The PDK used here is IHP SG13G2 with a modified .lib file: the timing, capacitance and power values were changed, while the .lef, .gds and wire RC files are unchanged. All results below are for the modified .lib, and differ from what the original PDK gives.

===== config.mk =====
export PLATFORM = ihp-sg13g2
export DESIGN_NAME = cpa_pipe_24
export DESIGN_NICKNAME = d
export VERILOG_FILES = /design/src/rtl/cpa_pipe_24.sv
export SDC_FILE = /design/constraint.sdc
export NUM_CORES = 1
export LEC_CHECK = 0
export BUFFER_PORTS_ARGS = -buffer_cell sg13g2_buf_2
export CAP_MARGIN = 20
export CORE_ASPECT_RATIO = 0.5
export CORE_MARGIN = 20
export CORE_UTILIZATION = 50
export DETAILED_ROUTE_END_ITERATION = 6
export HOLD_SLACK_MARGIN = 0.03
export LIB_FILES = /design/modified/sg13g2_stdcell_typ_1p20V_25C.lib
export PLACE_DENSITY = 0.75
export SYNTH_ARGS = -nofsm -noshare
export SYNTH_HDL_FRONTEND = slang
export SYNTH_SLANG_ARGS = --single-unit

===== constraint.sdc =====
create_clock -name clk -period 4.64 [get_ports clk]
set_input_delay 0.696 -clock clk [delete_from_list [all_inputs] [get_ports clk]]
set_output_delay 0.696 -clock clk [all_outputs]
set_load 0.005 [all_outputs]

===== src/rtl/cpa_pipe_24.sv =====
// ---------------------------------------------------------------------------
// cpa_pipe_24
//
// Two-stage pipelined carry-propagate adder. Resolves the redundant sum/carry
// pair coming out of the 24-bit 3:2 CSA into a single binary result. The
// carry chain is split at a fixed boundary: stage 1 adds the low LO_W bits
// and registers the carry out, stage 2 adds the high part plus that carry.
//
// Parameters
//   W     width of the CSA sum vector (carry is W+1, result is W+2)
//   LO_W  number of low bits resolved in stage 1, 1 <= LO_W <= W
//
// Ports
//   clk        single clock, rising edge
//   rst        synchronous, active-high reset
//   in_valid   upstream sum/carry pair valid
//   in_ready   block can accept a pair this cycle
//   in_s       CSA sum vector   [W:1]
//   in_c       CSA carry vector [W+1:1], already shifted, bit 1 still added
//   out_valid  result valid
//   out_ready  downstream accepts the result
//   out_sum    in_s + in_c, exact, [W+2:1]
// ---------------------------------------------------------------------------
module cpa_pipe_24 #(
  parameter int W    = 24,
  parameter int LO_W = 13
) (
  input  logic           clk,
  input  logic           rst,
  input  logic           in_valid,
  output logic           in_ready,
  input  logic [W:1]     in_s,
  input  logic [W+1:1]   in_c,
  output logic           out_valid,
  input  logic           out_ready,
  output logic [W+2:1]   out_sum
);

  // Width of the high-part adder: the remaining sum bits, the carry MSB and
  // one extra bit so the final result can never overflow.
  localparam int HI_W = W + 2 - LO_W;

  // Stage-1 registers
  logic              s1_valid;
  logic [LO_W:1]     s1_lo;
  logic              s1_carry;
  logic [HI_W:1]     s1_s_hi;
  logic [HI_W:1]     s1_c_hi;

  // Handshake / datapath nets
  logic              s2_en;
  logic              s1_en;
  logic              accept;
  logic [LO_W+1:1]   lo_sum;
  logic [W:1]        s_shift;
  logic [W+1:1]      c_shift;
  logic [HI_W:1]     hi_sum;

  // -------------------------------------------------------------------------
  // Pipeline control. Stage 2 may load when its slot is empty or being
  // drained this cycle; stage 1 may load when empty or when it can move on.
  // in_ready is forced low during reset so no pair is claimed as accepted
  // on an edge that is about to discard it.
  // -------------------------------------------------------------------------
  always_comb begin
    s2_en    = !out_valid || out_ready;
    s1_en    = !s1_valid || s2_en;
    in_ready = s1_en && !rst;
    accept   = in_valid && in_ready;
  end

  // -------------------------------------------------------------------------
  // Stage-1 arithmetic. Shifting instead of slicing keeps the high part
  // well-defined even when LO_W == W (the sum contributes nothing above the
  // split). The casts below zero-extend or drop known-zero bits only.
  // -------------------------------------------------------------------------
  // NOTE: every output of this always_comb is assigned unconditionally on
  // every pass, so no latch can be inferred.
  always_comb begin
    lo_sum  = {1'b0, in_s[LO_W:1]} + {1'b0, in_c[LO_W:1]};
    s_shift = in_s >> LO_W;
    c_shift = in_c >> LO_W;
  end

  // Stage-2 arithmetic: the carry used here is the one registered alongside
  // these high operands, so it always belongs to the same pair, stall or not.
  always_comb begin
    hi_sum = s1_s_hi + s1_c_hi + {{(HI_W-1){1'b0}}, s1_carry};
  end

  // -------------------------------------------------------------------------
  // Valid bits and the output register. out_sum is reset so it reads 0
  // after reset; it only reloads when stage 2 advances with real data, so
  // it holds steady through a stall.
  // -------------------------------------------------------------------------
  // NOTE: state uses non-blocking assignments so every register samples the
  // pre-edge values, independent of statement order.
  always_ff @(posedge clk) begin
    if (rst) begin
      s1_valid  <= 1'b0;
      out_valid <= 1'b0;
      out_sum   <= '0;
    end else begin
      if (s2_en) begin
        out_valid <= s1_valid;
        if (s1_valid) begin
          out_sum <= {hi_sum, s1_lo};
        end
      end
      if (s1_en) begin
        s1_valid <= accept;
      end
    end
  end

  // -------------------------------------------------------------------------
  // Stage-1 data registers.
  // NOTE: these carry no reset; s1_valid gates their use, so leaving them
  // unreset saves reset fan-out without any observable effect.
  // -------------------------------------------------------------------------
  always_ff @(posedge clk) begin
    if (accept) begin
      s1_lo    <= lo_sum[LO_W:1];
      s1_carry <= lo_sum[LO_W+1];
      s1_s_hi  <= HI_W'(s_shift);
      s1_c_hi  <= HI_W'(c_shift);
    end
  end

endmodule


===== ihp-sg13g2_excerpts/config.mk =====
# Some lines of ihp-sg13g2/config.mk
# A value set with ?= is a default, which the design's own settings replace.
export DONT_USE_CELLS += \
sg13g2_lgcp_1 \
sg13g2_sighold \
sg13g2_slgcp_1 \
sg13g2_dfrbp_2
export IO_PLACER_V ?= Metal2
export IO_PLACER_H ?= Metal3
export CORE_MARGIN ?= 17.5
export PLACE_DENSITY ?= 0.65
export MIN_ROUTING_LAYER    ?= Metal2
export MAX_ROUTING_LAYER    ?= Metal5

===== ihp-sg13g2_excerpts/tech.lef =====
# Some lines of ihp-sg13g2/lef/sg13g2_tech.lef
LAYER Metal1
  TYPE ROUTING ;
  DIRECTION HORIZONTAL ;
  PITCH 0.42 ;
  WIDTH 0.16 ;
END Metal1
LAYER Metal2
  TYPE ROUTING ;
  DIRECTION VERTICAL ;
  PITCH 0.48 ;
  WIDTH 0.20 ;
END Metal2
LAYER Metal3
  TYPE ROUTING ;
  DIRECTION HORIZONTAL ;
  PITCH 0.42 ;
  WIDTH 0.20 ;
END Metal3
LAYER Metal4
  TYPE ROUTING ;
  DIRECTION VERTICAL ;
  PITCH 0.48 ;
  WIDTH 0.20 ;
END Metal4
LAYER Metal5
  TYPE ROUTING ;
  DIRECTION HORIZONTAL ;
  PITCH 0.42 ;
  WIDTH 0.20 ;
END Metal5
# Some lines of ihp-sg13g2/lef/sg13g2_stdcell.lef
SITE CoreSite
  CLASS CORE ;
  SIZE 0.48 BY 3.78 ;
END CoreSite

===== ihp-sg13g2_excerpts/setRC.tcl =====
# Some lines of ihp-sg13g2/setRC.tcl
# Resistance in kohm and capacitance in pF, per um of wire. Final timing uses extracted values instead.
set_layer_rc -layer Metal2 -resistance 2.53519E-03 -capacitance 1.69121E-04
set_layer_rc -layer Metal3 -resistance 1.54329E-03 -capacitance 1.82832E-04
set_layer_rc -layer Metal4 -resistance 6.31424E-04 -capacitance 1.66454E-04
set_layer_rc -layer Metal5 -resistance 6.84051E-04 -capacitance 8.57431E-05
set_wire_rc -signal -resistance 2.07259E-03 -capacitance 1.73072E-04
set_wire_rc -clock -resistance 2.48603E-03 -capacitance 1.44812E-04

===== ihp-sg13g2_excerpts/modified/cells.lib =====
/* Modified .lib (not the original IHP SG13G2 values) */
/* An excerpt, not the whole library; the values are the modified ones that the flow read. It holds,
   for a selection of cell families, the type with the most total area after synthesis of the first
   run. Some cells of the worst setup path after synthesis of the first run are included. Some of
   that path's arcs have their delay table, with only the index points near the path's slews and
   loads. Where several tables fit an arc's edges, the slowest sets its delay; tables that set no
   delay on this path are left out. Further tables are examples, with their first few index points
   only. Other cells, attributes and tables are omitted. */
/* /design/modified/sg13g2_stdcell_typ_1p20V_25C.lib (modified) */
library (sg13g2_stdcell_typ_1p20V_25C) {
  delay_model : table_lookup;
  capacitive_load_unit (1,pf);
  leakage_power_unit : "1pW";
  time_unit : "1ns";
  voltage_unit : "1V";
  nom_voltage : 1.2;
  power_lut_template (POWER_7x7ds1) {
    variable_1 : input_transition_time;
    variable_2 : total_output_net_capacitance;
  }
  lu_table_template (TIMING_DELAY_7x7ds1) {
    variable_1 : input_net_transition;
    variable_2 : total_output_net_capacitance;
  }
  power_lut_template (passive_POWER_7x1ds1) {
    variable_1 : input_transition_time;
  }
  cell (sg13g2_a21oi_1) {
    area : 9.072;
    cell_leakage_power : 123.635;
    pin (Y) {
      direction : "output";
      function : "!((A1*A2)+B1)";
    }
    pin (A1) {
      direction : "input";
      capacitance : 0.00440032;
    }
    pin (A2) {
      direction : "input";
      capacitance : 0.00445226;
    }
    pin (B1) {
      direction : "input";
      capacitance : 0.0042023;
    }
  }
  cell (sg13g2_a21oi_2) {
    area : 14.5152;
    pin (Y) {
      direction : "output";
      function : "!((A1*A2)+B1)";
      timing () {
        related_pin : "A2";
        timing_sense : negative_unate;
        timing_type : combinational;
        cell_fall (TIMING_DELAY_7x7ds1) {
          index_1 ("0.0186, 0.0966, 0.174");
          index_2 ("0.001, 0.0468");
          values ( \
            "0.0350236, 0.118615", \
            "0.0590824, 0.150768", \
            "0.0745075, 0.178519" \
          );
        }
      }
    }
    pin (A1) {
      direction : "input";
      capacitance : 0.00848704;
    }
    pin (A2) {
      direction : "input";
      capacitance : 0.00887721;
    }
    pin (B1) {
      direction : "input";
      capacitance : 0.00823456;
    }
  }
  cell (sg13g2_and2_1) {
    area : 9.072;
    cell_leakage_power : 122.473;
    pin (X) {
      direction : "output";
      function : "(A*B)";
      timing () {
        related_pin : "B";
        timing_sense : positive_unate;
        timing_type : combinational;
        cell_rise (TIMING_DELAY_7x7ds1) {
          index_1 ("0.0966, 0.174");
          index_2 ("0.001, 0.0234, 0.039");
          values ( \
            "0.0844791, 0.142274, 0.1785", \
            "0.101974, 0.160763, 0.197036" \
          );
        }
      }
    }
    pin (A) {
      direction : "input";
      capacitance : 0.0032799;
    }
    pin (B) {
      direction : "input";
      capacitance : 0.00327159;
    }
  }
  cell (sg13g2_buf_1) {
    area : 7.2576;
    cell_leakage_power : 86.0473;
    pin (X) {
      direction : "output";
      function : "A";
      timing () {
        related_pin : "A";
        timing_sense : positive_unate;
        timing_type : combinational;
        cell_rise (TIMING_DELAY_7x7ds1) {
          index_1 ("0.0186, 0.0966, 0.174");
          index_2 ("0.001, 0.0234");
          values ( \
            "0.0427428, 0.0991709", \
            "0.0713579, 0.128336", \
            "0.0892577, 0.14687" \
          );
        }
      }
    }
    pin (A) {
      direction : "input";
      capacitance : 0.00291977;
    }
  }
  cell (sg13g2_dfrbpq_1) {
    area : 48.9888;
    cell_leakage_power : 413.518;
    pin (Q) {
      direction : "output";
      function : "IQ";
      timing () {
        related_pin : "CLK";
        timing_sense : non_unate;
        timing_type : rising_edge;
        cell_rise (TIMING_DELAY_7x7ds1) {
          index_1 ("0.0186, 0.0966");
          index_2 ("0.001, 0.0234, 0.039");
          values ( \
            "0.209458, 0.296885, 0.354928", \
            "0.259803, 0.348001, 0.4062" \
          );
        }
      }
    }
    pin (CLK) {
      direction : "input";
      capacitance : 0.00321283;
      internal_power () {
        rise_power (passive_POWER_7x1ds1) {
          index_1 ("0.0186, 0.0966, 0.174");
          values ( \
            "0.00718042, 0.00692933, 0.00694648" \
          );
        }
      }
    }
    pin (D) {
      direction : "input";
      capacitance : 0.00164676;
    }
    pin (RESET_B) {
      direction : "input";
      capacitance : 0.00590053;
    }
    ff (IQ,IQN) {
      clear : "RESET_B'";
      clocked_on : "CLK";
      next_state : "D";
    }
  }
  cell (sg13g2_inv_1) {
    area : 5.4432;
    cell_leakage_power : 78.124;
    pin (Y) {
      direction : "output";
      function : "!(A)";
      timing () {
        related_pin : "A";
        timing_sense : negative_unate;
        timing_type : combinational;
        cell_rise (TIMING_DELAY_7x7ds1) {
          index_1 ("0.0186, 0.0966");
          index_2 ("0.001, 0.0234, 0.039");
          values ( \
            "0.0232381, 0.0959335, 0.144795", \
            "0.0450117, 0.143938, 0.194746" \
          );
        }
      }
    }
    pin (A) {
      direction : "input";
      capacitance : 0.00418648;
    }
  }
  cell (sg13g2_mux2_1) {
    area : 18.144;
    cell_leakage_power : 322.704;
    pin (X) {
      direction : "output";
      function : "(!S*A0)+(S*A1)";
      timing () {
        related_pin : "S";
        timing_sense : negative_unate;
        timing_type : combinational;
        when : "(A0 * !A1)";
        cell_fall (TIMING_DELAY_7x7ds1) {
          index_1 ("0.0186, 0.0966");
          index_2 ("0.001, 0.0234");
          values ( \
            "0.169101, 0.249714", \
            "0.20983, 0.290356" \
          );
        }
      }
    }
    pin (A0) {
      direction : "input";
      capacitance : 0.00291958;
    }
    pin (A1) {
      direction : "input";
      capacitance : 0.00302884;
    }
    pin (S) {
      direction : "input";
      capacitance : 0.00530283;
    }
  }
  cell (sg13g2_nand2_1) {
    area : 7.2576;
    cell_leakage_power : 69.8712;
    pin (Y) {
      direction : "output";
      function : "!(A*B)";
      timing () {
        related_pin : "A";
        timing_sense : negative_unate;
        timing_type : combinational;
        cell_rise (TIMING_DELAY_7x7ds1) {
          index_1 ("0.0186, 0.0966");
          index_2 ("0.001, 0.0234");
          values ( \
            "0.0195375, 0.0746999", \
            "0.0375868, 0.111381" \
          );
        }
      }
      internal_power () {
        related_pin : "B";
        rise_power (POWER_7x7ds1) {
          index_1 ("0.0186, 0.0966, 0.174");
          index_2 ("0.001, 0.0234, 0.039");
          values ( \
            "0.00111253, 0.00119667, 0.0011826", \
            "0.00102552, 0.00111903, 0.001122", \
            "0.00109187, 0.00108386, 0.00110503" \
          );
        }
      }
    }
    pin (A) {
      direction : "input";
      capacitance : 0.00392486;
    }
    pin (B) {
      direction : "input";
      capacitance : 0.00405024;
    }
  }
  cell (sg13g2_nor2_1) {
    area : 7.2576;
    cell_leakage_power : 63.0219;
    pin (Y) {
      direction : "output";
      function : "!(A+B)";
    }
    pin (A) {
      direction : "input";
      capacitance : 0.00340556;
    }
    pin (B) {
      direction : "input";
      capacitance : 0.00326935;
    }
  }
  cell (sg13g2_nor4_2) {
    area : 21.7728;
    pin (Y) {
      direction : "output";
      function : "!(A+B+C+D)";
      timing () {
        related_pin : "A";
        timing_sense : negative_unate;
        timing_type : combinational;
        cell_rise (TIMING_DELAY_7x7ds1) {
          index_1 ("0.0186, 0.0966");
          index_2 ("0.001, 0.0468, 0.078");
          values ( \
            "0.102308, 0.355225, 0.524854", \
            "0.125727, 0.37915, 0.549389" \
          );
        }
      }
    }
    pin (A) {
      direction : "input";
      capacitance : 0.00644995;
    }
    pin (B) {
      direction : "input";
      capacitance : 0.00640322;
    }
    pin (C) {
      direction : "input";
      capacitance : 0.00635271;
    }
    pin (D) {
      direction : "input";
      capacitance : 0.00619805;
    }
  }
  cell (sg13g2_o21ai_1) {
    area : 9.072;
    cell_leakage_power : 102.578;
    pin (Y) {
      direction : "output";
      function : "!((A1+A2)*B1)";
      timing () {
        related_pin : "A1";
        timing_sense : negative_unate;
        timing_type : combinational;
        cell_rise (TIMING_DELAY_7x7ds1) {
          index_1 ("0.0186, 0.0966");
          index_2 ("0.001, 0.0234");
          values ( \
            "0.0588205, 0.196792", \
            "0.0839065, 0.225308" \
          );
        }
      }
    }
    pin (A1) {
      direction : "input";
      capacitance : 0.00364127;
    }
    pin (A2) {
      direction : "input";
      capacitance : 0.00360785;
    }
    pin (B1) {
      direction : "input";
      capacitance : 0.0034664;
    }
  }
  cell (sg13g2_or2_1) {
    area : 9.072;
    cell_leakage_power : 101.108;
    pin (X) {
      direction : "output";
      function : "(A+B)";
      timing () {
        related_pin : "A";
        timing_sense : positive_unate;
        timing_type : combinational;
        cell_fall (TIMING_DELAY_7x7ds1) {
          index_1 ("0.0186, 0.0966, 0.174");
          index_2 ("0.001, 0.0234");
          values ( \
            "0.120547, 0.204589", \
            "0.158714, 0.243825", \
            "0.185373, 0.272672" \
          );
        }
      }
    }
    pin (A) {
      direction : "input";
      capacitance : 0.00286375;
    }
    pin (B) {
      direction : "input";
      capacitance : 0.00266466;
    }
  }
  cell (sg13g2_tiehi) {
    area : 7.2576;
    cell_leakage_power : 52.8402;
    pin (L_HI) {
      direction : "output";
      function : "1";
    }
  }
  cell (sg13g2_xnor2_1) {
    area : 14.5152;
    cell_leakage_power : 171.395;
    pin (Y) {
      direction : "output";
      function : "!(A^B)";
      timing () {
        related_pin : "A";
        timing_sense : non_unate;
        timing_type : combinational;
        cell_rise (TIMING_DELAY_7x7ds1) {
          index_1 ("0.0186, 0.0966");
          index_2 ("0.001, 0.0234, 0.039");
          values ( \
            "0.0489565, 0.167773, 0.248712", \
            "0.073744, 0.196725, 0.277991" \
          );
        }
      }
      internal_power () {
        related_pin : "B";
        rise_power (POWER_7x7ds1) {
          index_1 ("0.0186, 0.0966, 0.174");
          index_2 ("0.001, 0.0234");
          values ( \
            "0.00620463, 0.00617885", \
            "0.00594163, 0.00606459", \
            "0.00594598, 0.00607547" \
          );
        }
      }
    }
    pin (A) {
      direction : "input";
      capacitance : 0.00584666;
    }
    pin (B) {
      direction : "input";
      capacitance : 0.00529184;
    }
  }
}

The following results are with the modified .lib, not the original.
## Yosys cells after proc, flatten, opt, wreduce, memory -nomap -nowiden

Index checks and enable logic that the tools add are counted.

| cells by class | value |
|---|---|
| add/sub/neg operators | 3 |
| reduce and logical (&&, ||, !) cells | 8 |

Operators by type and width:

| operator | number |
|---|---|
| $add A13 B13 Y14 | 1 |
| $add A11 B12 Y13 | 1 |
| $add A13 B1 Y13 | 1 |
| $logic_not A1 Y1 | 3 |
| $logic_and A1 B1 Y1 | 2 |
| $logic_or A1 B1 Y1 | 2 |
| $reduce_and A2 Y1 | 1 |

| word-level totals | value |
|---|---|
| register bits | 65 |
| input bits | 53 |
| word-level logic and storage cells | 18 |

## Logic depth before layout (Yosys ltp)

Gate-level depths: netlist of the first run.

| depth | value |
|---|---|
| depth in word-level cells | 5 |
| mapped depth | 9 |
| depth with buffers taken out | 9 |

## Least setup slack after synthesis of the first run

Ideal clock, no wire load.

| timing | value |
|---|---|
| kind | input -> register |
| start | input port in_s[3] in the netlist's numbering |
| end | register s1_lo[13] in the netlist's numbering |
| setup time | 167 ps |
| arrival | 1,921 ps |
| slack | 2,552 ps |
| stages | 9 |
| buffers on the path | 0 |
| cell sequence | or2_1 a21oi_2 a21oi_2 o21ai_1 a221oi_1 nor4_2 and2_1 mux2_1 mux2_1 |

| on the way | value |
|---|---|
| word-level cells in the longest chain between the ends | 1 |

Ends and longest elaborated chain:

| item | line | text |
|---|---|---|
| from (decl) | 32 | `input logic [W:1] in_s,` |
| $add A13 B13 Y14 | 80 | `lo_sum = {1'b0, in_s[LO_W:1]} + {1'b0, in_c[LO_W:1]};` |
| to (signal assigned) | 123 | `s1_lo <= lo_sum[LO_W:1];` |
| to (decl) | 45 | `logic [LO_W:1] s1_lo;` |

No other way between the ends.
A chain may end at the register's enable or synchronous reset.

## Final worst setup path of the first run

Same ends and word-level chain as after synthesis.

## The excerpt's cells in the synthesized netlist of the first run

Instances and area:

| cell type | number | total area (µm²) |
|---|---|---|
| dfrbpq_1 | 65 | 3,184.3 |
| nand2_1 | 83 | 602.4 |
| xnor2_1 | 39 | 566.1 |
| mux2_1 | 27 | 489.9 |
| a21oi_1 | 40 | 362.9 |
| o21ai_1 | 27 | 244.9 |
| nor2_1 | 25 | 181.4 |
| buf_1 | 13 | 94.3 |
| and2_1 | 9 | 81.6 |
| or2_1 | 5 | 45.4 |
| inv_1 | 7 | 38.1 |
| a21oi_2 | 2 | 29.0 |
| nor4_2 | 1 | 21.8 |
| tiehi | 1 | 7.3 |
| types not in the excerpt (11) | 43 | 522.5 |
| total | 387 | 6,472.0 |

## Cell delays on the worst setup path before layout of the first run

Ideal clock, no wire load.

| start of the path | value |
|---|---|
| kind | input -> register |
| arrival at the input port | 0.6960 ns |

Arc by arc:

| cell type | timing arc | transitions | slew at the input (ns) | output load (pF) | cell delay (ns) | arrival at the output (ns) |
|---|---|---|---|---|---|---|
| or2_1 | A->X | fall->fall | 0.0000 | 0.0087 | 0.1404 | 0.8364 |
| a21oi_2 | A2->Y | fall->rise | 0.0575 | 0.0124 | 0.0850 | 0.9214 |
| a21oi_2 | A2->Y | rise->fall | 0.0681 | 0.0066 | 0.0610 | 0.9824 |
| o21ai_1 | A1->Y | fall->rise | 0.0382 | 0.0190 | 0.1764 | 1.1589 |
| a221oi_1 | A2->Y | rise->fall | 0.1936 | 0.0065 | 0.1250 | 1.2838 |
| nor4_2 | A->Y | fall->rise | 0.0897 | 0.0137 | 0.1942 | 1.4780 |
| and2_1 | B->X | rise->rise | 0.1632 | 0.0091 | 0.1207 | 1.5987 |
| mux2_1 | S->X | rise->fall | 0.0438 | 0.0029 | 0.1890 | 1.7877 |
| mux2_1 | A0->X | fall->fall | 0.0432 | 0.0017 | 0.1334 | 1.9211 |

| at the end point | value |
|---|---|
| arrival | 1.9211 ns |
| data required time | 4.4731 ns |
| slack | 2.5520 ns |

The following results are with the modified .lib, not the original.
==> results of run 1 <==
layer usage:
metal | vias up | GRT usage [%] | share of wire [%]
Metal1 | 1639 | - | -
Metal2 | 1229 | 18.0 | 57
Metal3 | 27 | 10.1 | 41
Metal4 | 0 | 0 | 1.9
Metal5 | - | 0 | 0
path summary, 6_finish.rpt:
path	cells past startpoint	slack (ns)	to
setup / recovery	10	2.66	s1_lo[13]
hold / removal	2	0.35	s1_lo[8]
setup reg to reg	8	2.81	out_sum[25]
hold reg to reg	2	0.35	s1_lo[8]
cell usage after synthesis, drive strengths merged:
cell type  count
and2           9
nor2          25
or3            4
nand2b         3
or2            5
inv            7
nor4           1
xor2          10
a21oi         42
nand2         84
nor3           9
a221oi         9
mux2          27
buf           13
nor2b          1
nand3          3
and3           1
a21o           2
tiehi          1
xnor2         39
o21ai         27
dfrbpq        65
flip-flops by register name (all words and copies together) (netlist names):
name and count:
out_sum 26, out_valid 1, s1_carry 1, s1_valid 1
s1_lo 13, s1_s_hi 11, s1_c_hi 12
report_power, final:
| part | internal, mW | total, mW | switching [mW] |
|---|---|---|---|
| Combinational | 0.0930 | 0.234 | 0.141 |
| Clock | 0.543 | 0.787 | 0.244 |
| Sequential | 0.557 | 0.608 | 0.0505 |
layout make-up:
class,count,share of cell area (%)
Clock buffer,32,10.3
Timing Repair Buffer,96,9.82
Multi-Input combinational cell,301,36.7
Inverter,7,0.445
Sequential cell,65,37.2
Tie cell,65,5.50
worst register-to-register path: cells and delay by family, from the launching register on:
family | cells | stage delay (ns)
AO/OA/AOI/OAI | 4 | 0.57
XOR/XNOR | 1 | 0.11
flip-flops | 1 | 0.28
AND/OR/NAND/NOR | 3 | 0.71
metrics by stage:
stage,std cells,setup WS [ns],power [mW]
4_1_cts,566,2.67,1.65
6_report,566,2.66,1.63
3_3_place_gp,534,2.40,0.839
2_1_floorplan,451,2.55,0.763
3_5_place_dp,534,2.37,0.846
5_1_grt,566,2.60,1.71
kinds of logic (layout without fill, tap and decap cells):
kind of cell,count (synthesis),count (layout)
and+or+nand+nor,145,145
AOI/OAI and AO/OA,80,80
DFF,65,65
xor gates and xnor gates,49,49
muxes,27,27
buffers and inverters,20,135
other,1,65
==> impl_metrics.sql, run 1 <==
INSERT INTO impl_metrics (metric_group, metric, value, unit) VALUES
('clock_tree', 'cts.sinks', '65', ''),
('route', 'post-route-drc-count', '0', ''),
('route', 'wl_metal3', '4750', 'um'),
('sta', 'drv_fanout', '1', ''),
('critical_path', 'crit_arrival', '2.10', 'ns'),
('logic_synthesis', 'share_of_the_synthesized_area_in_compound_gates_ao_oa_aoi_oai', '12.3', '%'),
('sta', 'rsz_0062_raised_after_global_routing', 'no', ''),
('floorplan', 'total_die_area', '24200', 'um2'),
('floorplan', 'die_h', '120', 'um'),
('sta', 'timing.slew.headroom', '86.7', '%'),
('route', 'drt_iter0_markers', '99', ''),
('cells_and_area', 'finalCoreUtilization', '70.7', '%'),
('logic_synthesis', 'synth_top_area_cell', 'sg13g2_dfrbpq_1', ''),
('global_routing', 'first_global_vias', '3012', ''),
('route', 'via_per_inst', '5.11', ''),
('floorplan', 'initial_cell_density_of_the_core', '53.4', '%'),
('clock_tree', 'tritoncts', 'done', ''),
('sta', 'tightest_slew', '0.334', 'ns'),
('logic_synthesis', 'post_synth_num_cell_types', '25', ''),
('floorplan', 'core', '12100', 'um2'),
('pwr', 'pwr_density_cell', '190', 'nW/um2'),
('logic_synthesis', 'syn-cell-area', '6470', 'um2'),
('logic_synthesis', 'yosys.area_share.simple', '17.8', '%'),
('critical_path', 'worst_setup_path_end_kind', 'flip-flop', ''),
('min_path', 'worst_hold_path_type', 'reg2reg', ''),
('status', 'violations_in_the_final_reports', 'fanout limit', ''),
('global_routing', 'grt_start_max_net_pins', '17', ''),
('pwr', 'vdd_drop_max', '1.54', 'mV'),
('global_routing', 'grt_util_all_layers', '6.78', '%'),
('sta', 'hold_viol', '0', ''),
('sta', 'finalHoldWorstSlack', '0.355', 'ns'),
('route', 'detailroute.wirelength.metal4', '220', 'um'),
('floorplan', 'n_tap_cell', '0', ''),
('logic_synthesis', 'synth_comb_area_leader', 'simple AND/OR/NAND/NOR gates', ''),
('critical_path', 'worst_path_max_delay_cell', 'sg13g2_o21ai_1', ''),
('placement', 'routability_congestion', '0.527', ''),
('logic_synthesis', 'synthMuxAreaShare', '7.57', '%'),
('floorplan', 'die_width', '201', 'um'),
('placement', 'dpl_cell_area', '7680', 'um2'),
('clock_tree', 'htree_levels', '4', ''),
('logic_synthesis', 'yosys.area.top_type_share', '49.2', '%'),
('route', 'first_pass_iteration_count_of_the_detailed_router', '4', ''),
('logic_synthesis', 'yosysWarningCount', '1', ''),
('floorplan', 'io-pin-count', '81', ''),
('critical_path', 'worst_path_largest_cell_delay', '0.22', 'ns'),
('sta', 'finalWorstPathRequiredPeriod', '1.98', 'ns'),
('critical_path', 'rr_startpoint', 's1_s_hi[2]', ''),
('critical_path', 'critical_path.top_delay_family', 'compound AO/OA/AOI/OAI gates', ''),
('cells_and_area', 'mostFrequentLayoutCell', 'sg13g2_buf_2', ''),
('logic_synthesis', 'yosys-top-cells-area', 'sg13g2_dfrbpq_1 49%, sg13g2_nand2_1 9.3%, sg13g2_xnor2_1 8.7%, sg13g2_mux2_1 7.6%, sg13g2_a21oi_1 5.6%', ''),
('clock_tree', 'clockBufferDepth', '2', ''),
('route', 'drtAntennaViolNets', '0', ''),
('status', 'run_status', 'finished, violations left', ''),
('cells_and_area', 'layout-drive-gt1-share', '20.7', '%'),
('logic_synthesis', 'yosys.area_share.xor_xnor', '11.0', '%'),
('clock_tree', 'post_cts.repair.setup_buffers', '0', ''),
('flow_run', 'drv.max_cap_violation_count', '0', ''),
('global_routing', 'antenna_found_initial', '0', ''),
('sta', 'max_clock_freq', '505', 'MHz'),
('route', 'routed_wire_length_per_instance', '20.5', 'um'),
('critical_path', 'cp.buffers_inverters', '1', ''),
('cells_and_area', 'area_of_the_multi_input_gates', '3150', 'um2'),
('critical_path', 'critPathLaunchType', 'input port', ''),
('min_path', 'min_from', 's1_lo[8]', ''),
('cells_and_area', 'most-common-layout-cells', '95 x sg13g2_buf_2, 83 x sg13g2_nand2_1, 65 x sg13g2_dfrbpq_1, 65 x sg13g2_tiehi, 40 x sg13g2_a21oi_1', ''),
('global_routing', 'gr-total-overflow', '0', ''),
('sta', 'slew_limit_fails', '0', ''),
('route', 'detail_route.wirelength', '11600', 'um'),
('clock_tree', 'cts-hold-fix-buffers', '0', ''),
('placement', 'portBuffers', '80', ''),
('sta', 'timing.final.setup_violations', '0', '');
Power figures use the tool's default switching activity.
==> run 2: changes to the inputs <==
--- a/config.mk
+++ b/config.mk
@@ -13,7 +13,7 @@
 export DETAILED_ROUTE_END_ITERATION = 6
 export HOLD_SLACK_MARGIN = 0.03
 export LIB_FILES = /design/modified/sg13g2_stdcell_typ_1p20V_25C.lib
-export PLACE_DENSITY = 0.75
+export PLACE_DENSITY = 0.78
 export SYNTH_ARGS = -nofsm -noshare
 export SYNTH_HDL_FRONTEND = slang
 export SYNTH_SLANG_ARGS = --single-unit
==> constraint.sdc (replaced) <==
create_clock -name clk -period 1.75 [get_ports clk]
set_input_delay 0.2625 -clock clk [delete_from_list [all_inputs] [get_ports clk]]
set_output_delay 0.2625 -clock clk [all_outputs]
set_load 0.005 [all_outputs]
The following results are with the modified .lib, not the original.
==> run 2 against run 1 <==
- the run still ends with fanout limit unresolved
- critical endpoint is now out_sum[25]
- power grew to 2.7 times the previous value
- critical path depth shrank 1
- core utilization grew 0.64 points
- clock power grew to 2.7 times the previous value
- cell count grew 1.6%
- register-to-register slack lost 2.7 ns
- largest power group unchanged
- sequential share of layout area shrank 0.34 points
- non-clock buffer count grew 9
==> impl_metrics.sql, run 2 (synthesis results as in run 1) <==
INSERT INTO impl_metrics (metric_group, metric, value, unit) VALUES
('critical_path', 'worst_path_largest_cell_delay', '0.38', 'ns'),
('clock_tree', 'cts-buffers-inserted', '17', ''),
('cells_and_area', 'area_of_the_multi_input_gates', '3160', 'um2'),
('min_path', 'worst_hold_path_type', 'in2reg', ''),
('flow_run', 'drv.max_cap_violation_count', '0', ''),
('critical_path', 'r2r-end', 'out_sum[25]', ''),
('sta', 'finalWorstPathRequiredPeriod', '1.61', 'ns'),
('placement', 'dpl.hpwl', '9190', 'um'),
('critical_path', 'cp.buffers_inverters', '0', ''),
('route', 'detail_route.wirelength', '11600', 'um'),
('route', 'via_per_inst', '5.10', ''),
('cells_and_area', 'layout-drive-gt1-share', '21.0', '%'),
('placement', 'portBuffers', '80', ''),
('pwr', 'power.clock.fraction', '48.0', '%'),
('critical_path', 'crit_arrival', '1.71', 'ns'),
('status', 'run_status', 'finished, violations left', ''),
('floorplan', 'placementRows', '20', ''),
('placement', 'routability_congestion', '0.516', ''),
('pwr', 'internal_portion_of_total_power', '3.18', 'mW'),
('min_path', 'min_from', 'in_valid', ''),
('cells_and_area', 'largest_reg_flops', '26', ''),
('global_routing', 'first_global_vias', '3004', ''),
('sta', 'rsz_0062_raised_after_global_routing', 'no', ''),
('pwr', 'power_share_of_the_combinational_group', '14.9', '%'),
('critical_path', 'critical_path.top_delay_family', 'compound AO/OA/AOI/OAI gates', ''),
('pwr', 'power.switching_fraction', '26.8', '%'),
('global_routing', 'first_pass_grt_wire_length', '18100', 'um'),
('route', 'post-route-drc-count', '0', ''),
('sta', 'timing.final.setup_violations', '0', ''),
('pwr', 'p_sw', '1.16', 'mW'),
('cells_and_area', 'final_nets', '615', ''),
('cells_and_area', 'top_regs', 'out_sum: 26 flops, s1_lo: 13 flops, s1_c_hi: 12 flops', ''),
('global_routing', 'antenna_found_initial', '0', ''),
('sta', 'slew_limit_fails', '0', ''),
('critical_path', 'worst_path_max_delay_cell', 'sg13g2_dfrbpq_1', ''),
('clock_tree', 'cts.sinks', '65', ''),
('cells_and_area', 'most-common-layout-cells', '98 x sg13g2_buf_2, 83 x sg13g2_nand2_1, 65 x sg13g2_dfrbpq_1, 65 x sg13g2_tiehi, 40 x sg13g2_a21oi_1', ''),
('critical_path', 'rr_startpoint', 's1_s_hi[5]', ''),
('sta', 'drv_fanout', '1', ''),
('floorplan', 'total_die_area', '24200', 'um2'),
('sta', 'tightest_slew', '0.358', 'ns'),
('clock_tree', 'htree_levels', '4', ''),
('route', 'first_pass_iteration_count_of_the_detailed_router', '4', ''),
('pwr', 'report.power.total', '4.34', 'mW'),
('sta', 'post-route-period-util', '91.9', '%'),
('floorplan', 'initial_cell_density_of_the_core', '53.4', '%'),
('cells_and_area', 'fillCellCount', '562', ''),
('critical_path', 'timing.reg2reg.setup_slack', '0.14', 'ns'),
('min_path', 'worst_case_hold_path_end_point', 's1_valid', ''),
('floorplan', 'io-pin-count', '81', ''),
('sta', 'fin_worst_skew', '0.00752', 'ns'),
('floorplan', 'n_tap_cell', '0', ''),
('global_routing', 'grt_start_max_net_pins', '17', ''),
('critical_path', 'critPathLaunchType', 'flip-flop', ''),
('global_routing', 'gr-total-overflow', '0', ''),
('clock_tree', 'root_buffer', 'sg13g2_buf_8', ''),
('floorplan', 'core', '12100', 'um2'),
('route', 'routed_wire_length_per_instance', '20.2', 'um'),
('clock_tree', 'insertion_delay', '0.28', 'ns'),
('clock_tree', 'clockBufferDepth', '2', ''),
('clock_tree', 'tritoncts', 'done', ''),
('cells_and_area', 'mostFrequentLayoutCell', 'sg13g2_buf_2', ''),
('sta', 'max_clock_freq', '622', 'MHz'),
('pwr', 'power_frac_seq', '37.1', '%'),
('status', 'violations_in_the_final_reports', 'fanout limit', ''),
('sta', 'totalNegativeSetupSlack', '0', 'ns'),
('critical_path', 'ff2ff_path_depth', '9', ''),
('route', 'num_vias', '2935', ''),
('pwr', 'leakagePower', '247', 'nW'),
('critical_path', 'worstPathMaxFanout', '8', ''),
('critical_path', 'cp_cell_sequence', 'o21ai_1, a21oi_1, a221oi_1, or3_1, a221oi_1, nor3_2, a21oi_1, xnor2_1, a21oi_1', ''),
('sta', 'timing.slew.headroom', '85.7', '%'),
('floorplan', 'die_h', '120', 'um'),
('pwr', 'vdd_drop_max', '15.2', 'mV'),
('critical_path', 'critical_path_required', '1.85', 'ns'),
('global_routing', 'grt_util_all_layers', '6.56', '%'),
('cells_and_area', 'flip_flop_and_latch_area', '3180', 'um2'),
('cells_and_area', 'largest-register', 'out_sum', ''),
('pwr', 'pwr_density_cell', '502', 'nW/um2'),
('route', 'drt_iter0_markers', '102', ''),
('critical_path', 'worst_setup_path_end_kind', 'flip-flop', ''),
('critical_path', 'path_class', 'reg2reg', ''),
('cells_and_area', 'insertedDiodeCount', '0', ''),
('clock_tree', 'clk_pin_slew', '0.02', 'ns'),
('sta', 'hold_viol', '0', ''),
('min_path', 'holdPathStages', '3', ''),
('critical_path', 'worst_path_most_repeated_cell', 'sg13g2_a21oi_1', ''),
('floorplan', 'die_width', '201', 'um'),
('route', 'drtAntennaViolNets', '0', ''),
('cells_and_area', 'areaGrowthSynthToFinish', '33.6', '%');
==> run 2: cell count changes in the layout (fill, tap and decap cells not counted), sizes merged <==
cell / delta
buf: +9
==> run 2: layout make-up <==
cell class | instances | share of cell area (%)
Sequential cell | 65 | 36.8
Inverter | 7 | 0.441
Multi-Input combinational cell | 301 | 36.5
Tie cell | 65 | 5.46
Timing Repair Buffer | 105 | 10.6
Clock buffer | 32 | 10.2
==> run 2: power groups by stage <==
stage,combinational [mW],sequential [mW],clock (mW)
final,0.646,1.61,2.09
after global routing,0.732,1.63,2.18
after CTS,0.642,1.61,2.12
after detailed placement,0.637,1.62,0
after global placement,0.622,1.61,0
after floorplan,0.434,1.59,0
==> run 2: tightest hold or removal path: stages <==
cell	delay [ns]
sg13g2_buf_2	0.05
sg13g2_a21oi_1	0.04
sg13g2_nor2_1	0.03
==> run 2: per-layer routing <==
layer	share of wire [%]	routed length, um	global-route usage (%)	vias to the layer above
Metal1	-	-	-	1656
Metal2	59	6800	17.3	1259
Metal3	41	4730	9.84	20
Metal4	0.71	83	0	0
Metal5	0	0	0	-
==> run 2: timing repair <==
item                                    4_1_cts  5_1_grt
hold buffers                                  0        0
endpoints found under the setup margin        0        1
endpoints found under the hold margin         0        0
setup buffers                                 0        2
gates resized for setup                       0        1
==> run 2: per-stage QoR <==
step	std cells	hold WS, ns	utilization (%)	cell area, um2	setup WS [ns]
global route	575	0.145	71.3	8650	0.0234
global placement	541	0.343	63.9	7740	0.0624
detailed placement	541	0.350	63.9	7740	0.0143
floorplan	451	0.333	-	6940	0.0955
CTS	573	0.136	71.2	8630	0.0954
finish	575	0.150	71.3	8650	0.141
==> run 2: how the worst max path moves through the flow <==
stage | to | start | slack [ns] | depth (start not counted)
2_1_floorplan | s1_lo[13] | in_s[3] | 0.1 | 9
3_3_place_gp | s1_lo[13] | in_s[3] | 0.06 | 10
3_5_place_dp | s1_lo[13] | in_s[3] | 0.01 | 10
4_1_cts | out_sum[25] | s1_c_hi[2] | 0.1 | 8
5_1_grt | out_sum[25] | s1_s_hi[5] | 0.02 | 9
6_report | out_sum[25] | s1_s_hi[5] | 0.14 | 9
==> run 3: changes to the inputs <==
--- a/config.mk
+++ b/config.mk
@@ -14,6 +14,7 @@
 export HOLD_SLACK_MARGIN = 0.03
 export LIB_FILES = /design/modified/sg13g2_stdcell_typ_1p20V_25C.lib
 export PLACE_DENSITY = 0.78
+export RECOVER_POWER = 25
 export SYNTH_ARGS = -nofsm -noshare
 export SYNTH_HDL_FRONTEND = slang
 export SYNTH_SLANG_ARGS = --single-unit
The following results are with the modified .lib, not the original.
==> run 3 against run 2 <==
- core utilization fell by 0.30 points
- cell count unchanged
- routed wire length fell by 0.28%
- largest cell class unchanged
- first-iteration DRC count stayed put
- design area is 0.42% lower
- clock-buffer cell count unchanged
- the run still ends with fanout limit unresolved
- critical endpoint unchanged
- clock power about the same
==> impl_metrics.sql, run 3 (synthesis results as in run 1) <==
INSERT INTO impl_metrics (metric_group, metric, value, unit) VALUES
('status', 'run_status', 'finished, violations left', ''),
('status', 'violations_in_the_final_reports', 'fanout limit', ''),
('sta', 'hold_viol', '0', ''),
('placement', 'dpl.hpwl', '9190', 'um'),
('pwr', 'p_sw', '1.16', 'mW'),
('cells_and_area', 'most-common-layout-cells', '83 x sg13g2_nand2_1, 78 x sg13g2_buf_2, 65 x sg13g2_dfrbpq_1, 65 x sg13g2_tiehi, 42 x sg13g2_buf_1', ''),
('clock_tree', 'cts.sinks', '65', ''),
('critical_path', 'worstPathMaxFanout', '8', ''),
('pwr', 'pwr_density_cell', '503', 'nW/um2'),
('sta', 'totalNegativeSetupSlack', '0', 'ns'),
('placement', 'portBuffers', '80', ''),
('min_path', 'holdPathStages', '3', ''),
('route', 'drt_iter0_markers', '102', ''),
('route', 'drtAntennaViolNets', '0', ''),
('pwr', 'power.clock.fraction', '48.1', '%'),
('flow_run', 'drv.max_cap_violation_count', '0', ''),
('route', 'via_per_inst', '5.10', ''),
('global_routing', 'antenna_found_initial', '0', ''),
('floorplan', 'n_tap_cell', '0', ''),
('cells_and_area', 'post_layout_nonfiller_instances', '575', ''),
('clock_tree', 'clockBufferDepth', '2', ''),
('min_path', 'worst_hold_path_type', 'in2reg', ''),
('global_routing', 'first_pass_grt_wire_length', '18100', 'um'),
('floorplan', 'core', '12100', 'um2'),
('cells_and_area', 'finalCoreUtilization', '71.0', '%'),
('sta', 'timing.final.setup_violations', '0', ''),
('critical_path', 'worst_path_largest_cell_delay', '0.38', 'ns'),
('floorplan', 'die_h', '120', 'um'),
('pwr', 'leakagePower', '248', 'nW'),
('critical_path', 'worst_path_most_repeated_cell', 'sg13g2_a21oi_1', ''),
('critical_path', 'startpoint', 's1_s_hi[5]', ''),
('sta', 'timing.slew.headroom', '85.6', '%'),
('global_routing', 'first_global_vias', '3004', ''),
('sta', 'tightest_slew', '0.361', 'ns'),
('sta', 'post-route-period-util', '92.0', '%'),
('clock_tree', 'cts-buffers-inserted', '17', ''),
('critical_path', 'crit_arrival', '1.71', 'ns'),
('critical_path', 'worst_path_max_delay_cell', 'sg13g2_dfrbpq_1', ''),
('route', 'routed_wire_length_per_instance', '20.1', 'um'),
('critical_path', 'timing.reg2reg.setup_slack', '0.14', 'ns'),
('sta', 'fin_worst_skew', '0.00786', 'ns'),
('cells_and_area', 'mostFrequentLayoutCell', 'sg13g2_nand2_1', ''),
('floorplan', 'total_die_area', '24200', 'um2'),
('sta', 'slew_limit_fails', '0', ''),
('pwr', 'report.power.total', '4.33', 'mW'),
('cells_and_area', 'postLayoutCellArea', '8610', 'um2'),
('clock_tree', 'tritoncts', 'done', ''),
('cells_and_area', 'largest_reg_flops', '26', ''),
('pwr', 'internal_portion_of_total_power', '3.17', 'mW'),
('sta', 'finalHoldWorstSlack', '0.150', 'ns'),
('critical_path', 'critical_path.top_delay_family', 'compound AO/OA/AOI/OAI gates', ''),
('clock_tree', 'cts-hold-fix-buffers', '0', ''),
('floorplan', 'io-pin-count', '81', ''),
('cells_and_area', 'layout-drive-gt1-share', '17.6', '%'),
('cells_and_area', 'final_nets', '615', ''),
('global_routing', 'gr-total-overflow', '0', ''),
('placement', 'dpl_cell_area', '7740', 'um2'),
('route', 'detail_route.wirelength', '11600', 'um'),
('placement', 'dp.cells', '541', ''),
('pwr', 'power_frac_seq', '37.1', '%'),
('pwr', 'power_share_of_the_combinational_group', '14.7', '%'),
('sta', 'max_clock_freq', '621', 'MHz'),
('clock_tree', 'root_buffer', 'sg13g2_buf_8', ''),
('sta', 'finalWorstPathRequiredPeriod', '1.61', 'ns'),
('pwr', 'power.switching_fraction', '26.8', '%'),
('critical_path', 'cp.buffers_inverters', '0', ''),
('floorplan', 'initial_cell_density_of_the_core', '53.4', '%'),
('sta', 'layout_setup_ws', '0.141', 'ns'),
('critical_path', 'ff2ff_path_depth', '9', ''),
('critical_path', 'rr_startpoint', 's1_s_hi[5]', ''),
('global_routing', 'grt_util_all_layers', '6.56', '%'),
('critical_path', 'timing.critical_path.depth', '9', ''),
('global_routing', 'grt_start_max_net_pins', '17', ''),
('critical_path', 'critical_path_required', '1.85', 'ns'),
('critical_path', 'setup.worst_path.end', 'out_sum[25]', ''),
('route', 'num_vias', '2935', ''),
('sta', 'drv_fanout', '1', ''),
('clock_tree', 'clk_pin_slew', '0.02', 'ns'),
('clock_tree', 'htree_levels', '4', ''),
('route', 'first_pass_iteration_count_of_the_detailed_router', '4', ''),
('cells_and_area', 'largest-register', 'out_sum', ''),
('placement', 'place_ws', '0.0143', 'ns'),
('critical_path', 'worst_setup_path_end_kind', 'flip-flop', ''),
('sta', 'rsz_0062_raised_after_global_routing', 'no', ''),
('floorplan', 'placementRows', '20', ''),
('cells_and_area', 'areaGrowthSynthToFinish', '33.1', '%'),
('critical_path', 'path_class', 'reg2reg', ''),
('critical_path', 'r2r-end', 'out_sum[25]', ''),
('cells_and_area', 'insertedDiodeCount', '0', ''),
('critical_path', 'critPathLaunchType', 'flip-flop', ''),
('cells_and_area', 'top_regs', 'out_sum: 26 flops, s1_lo: 13 flops, s1_c_hi: 12 flops', ''),
('route', 'post-route-drc-count', '0', ''),
('clock_tree', 'insertion_delay', '0.28', 'ns'),
('pwr', 'vdd_drop_max', '16.9', 'mV'),
('floorplan', 'die_width', '201', 'um'),
('critical_path', 'cp_cell_sequence', 'o21ai_1, a21oi_1, a221oi_1, or3_1, a221oi_1, nor3_2, a21oi_1, xnor2_1, a21oi_1', ''),
('placement', 'routability_congestion', '0.516', '');
run 3: cell count changes in the layout (fill, tap and decap cells not counted):
cell,previous run,this run
sg13g2_buf_1,22,42
sg13g2_buf_2,98,78
run 3: power groups by stage:
| stage | clock (mW) | combinational [mW] | sequential [mW] |
|---|---|---|---|
| finish | 2.09 | 0.639 | 1.61 |
| global placement | 0 | 0.622 | 1.61 |
| floorplan | 0 | 0.434 | 1.59 |
| detailed placement | 0 | 0.637 | 1.62 |
| global route | 2.18 | 0.724 | 1.63 |
| CTS | 2.12 | 0.642 | 1.61 |
run 3: metal layers:
layer / vias to the layer above / track usage [%] / wire length (um)
Metal1: 1653 / - / -
Metal2: 1260 / 17.3 / 6750
Metal3: 22 / 9.84 / 4720
Metal4: 0 / 0 / 111
Metal5: - / 0 / 0
run 3: worst min path at each step:
stage,endpoint,slack (ns),startpoint
after floorplan,s1_lo[1],0.33,s1_lo[1]
after global placement,s1_lo[12],0.34,s1_lo[12]
after detailed placement,s1_lo[6],0.35,s1_lo[6]
after CTS,s1_valid,0.14,in_valid
after global routing,s1_valid,0.14,in_valid
final,s1_valid,0.15,in_valid
run 3: timing repair:
| action | 4_1_cts | 5_1_grt |
|---|---|---|
| setup endpoints to repair | 0 | 1 |
| gates resized for setup | 0 | 1 |
| setup buffers | 0 | 2 |
run 3: layout make-up:
| class | instances | area [um2] |
|---|---|---|
| clock buffers | 32 | 885 |
| inverters | 7 | 38.1 |
| flip-flops and latches | 65 | 3180 |
| repair buffers | 105 | 876 |
| fillers | 563 | 3510 |
| tie cells | 65 | 472 |
| multi-input cells | 301 | 3160 |
run 3: worst register-to-register path, stage by stage, from the launching register on:
cell	delay, ns
sg13g2_dfrbpq_1	0.38
sg13g2_o21ai_1	0.11
sg13g2_a21oi_1	0.10
sg13g2_a221oi_1	0.06
sg13g2_or3_1	0.27
sg13g2_a221oi_1	0.13
sg13g2_nor3_2	0.08
sg13g2_a21oi_1	0.11
sg13g2_xnor2_1	0.11
sg13g2_a21oi_1	0.07
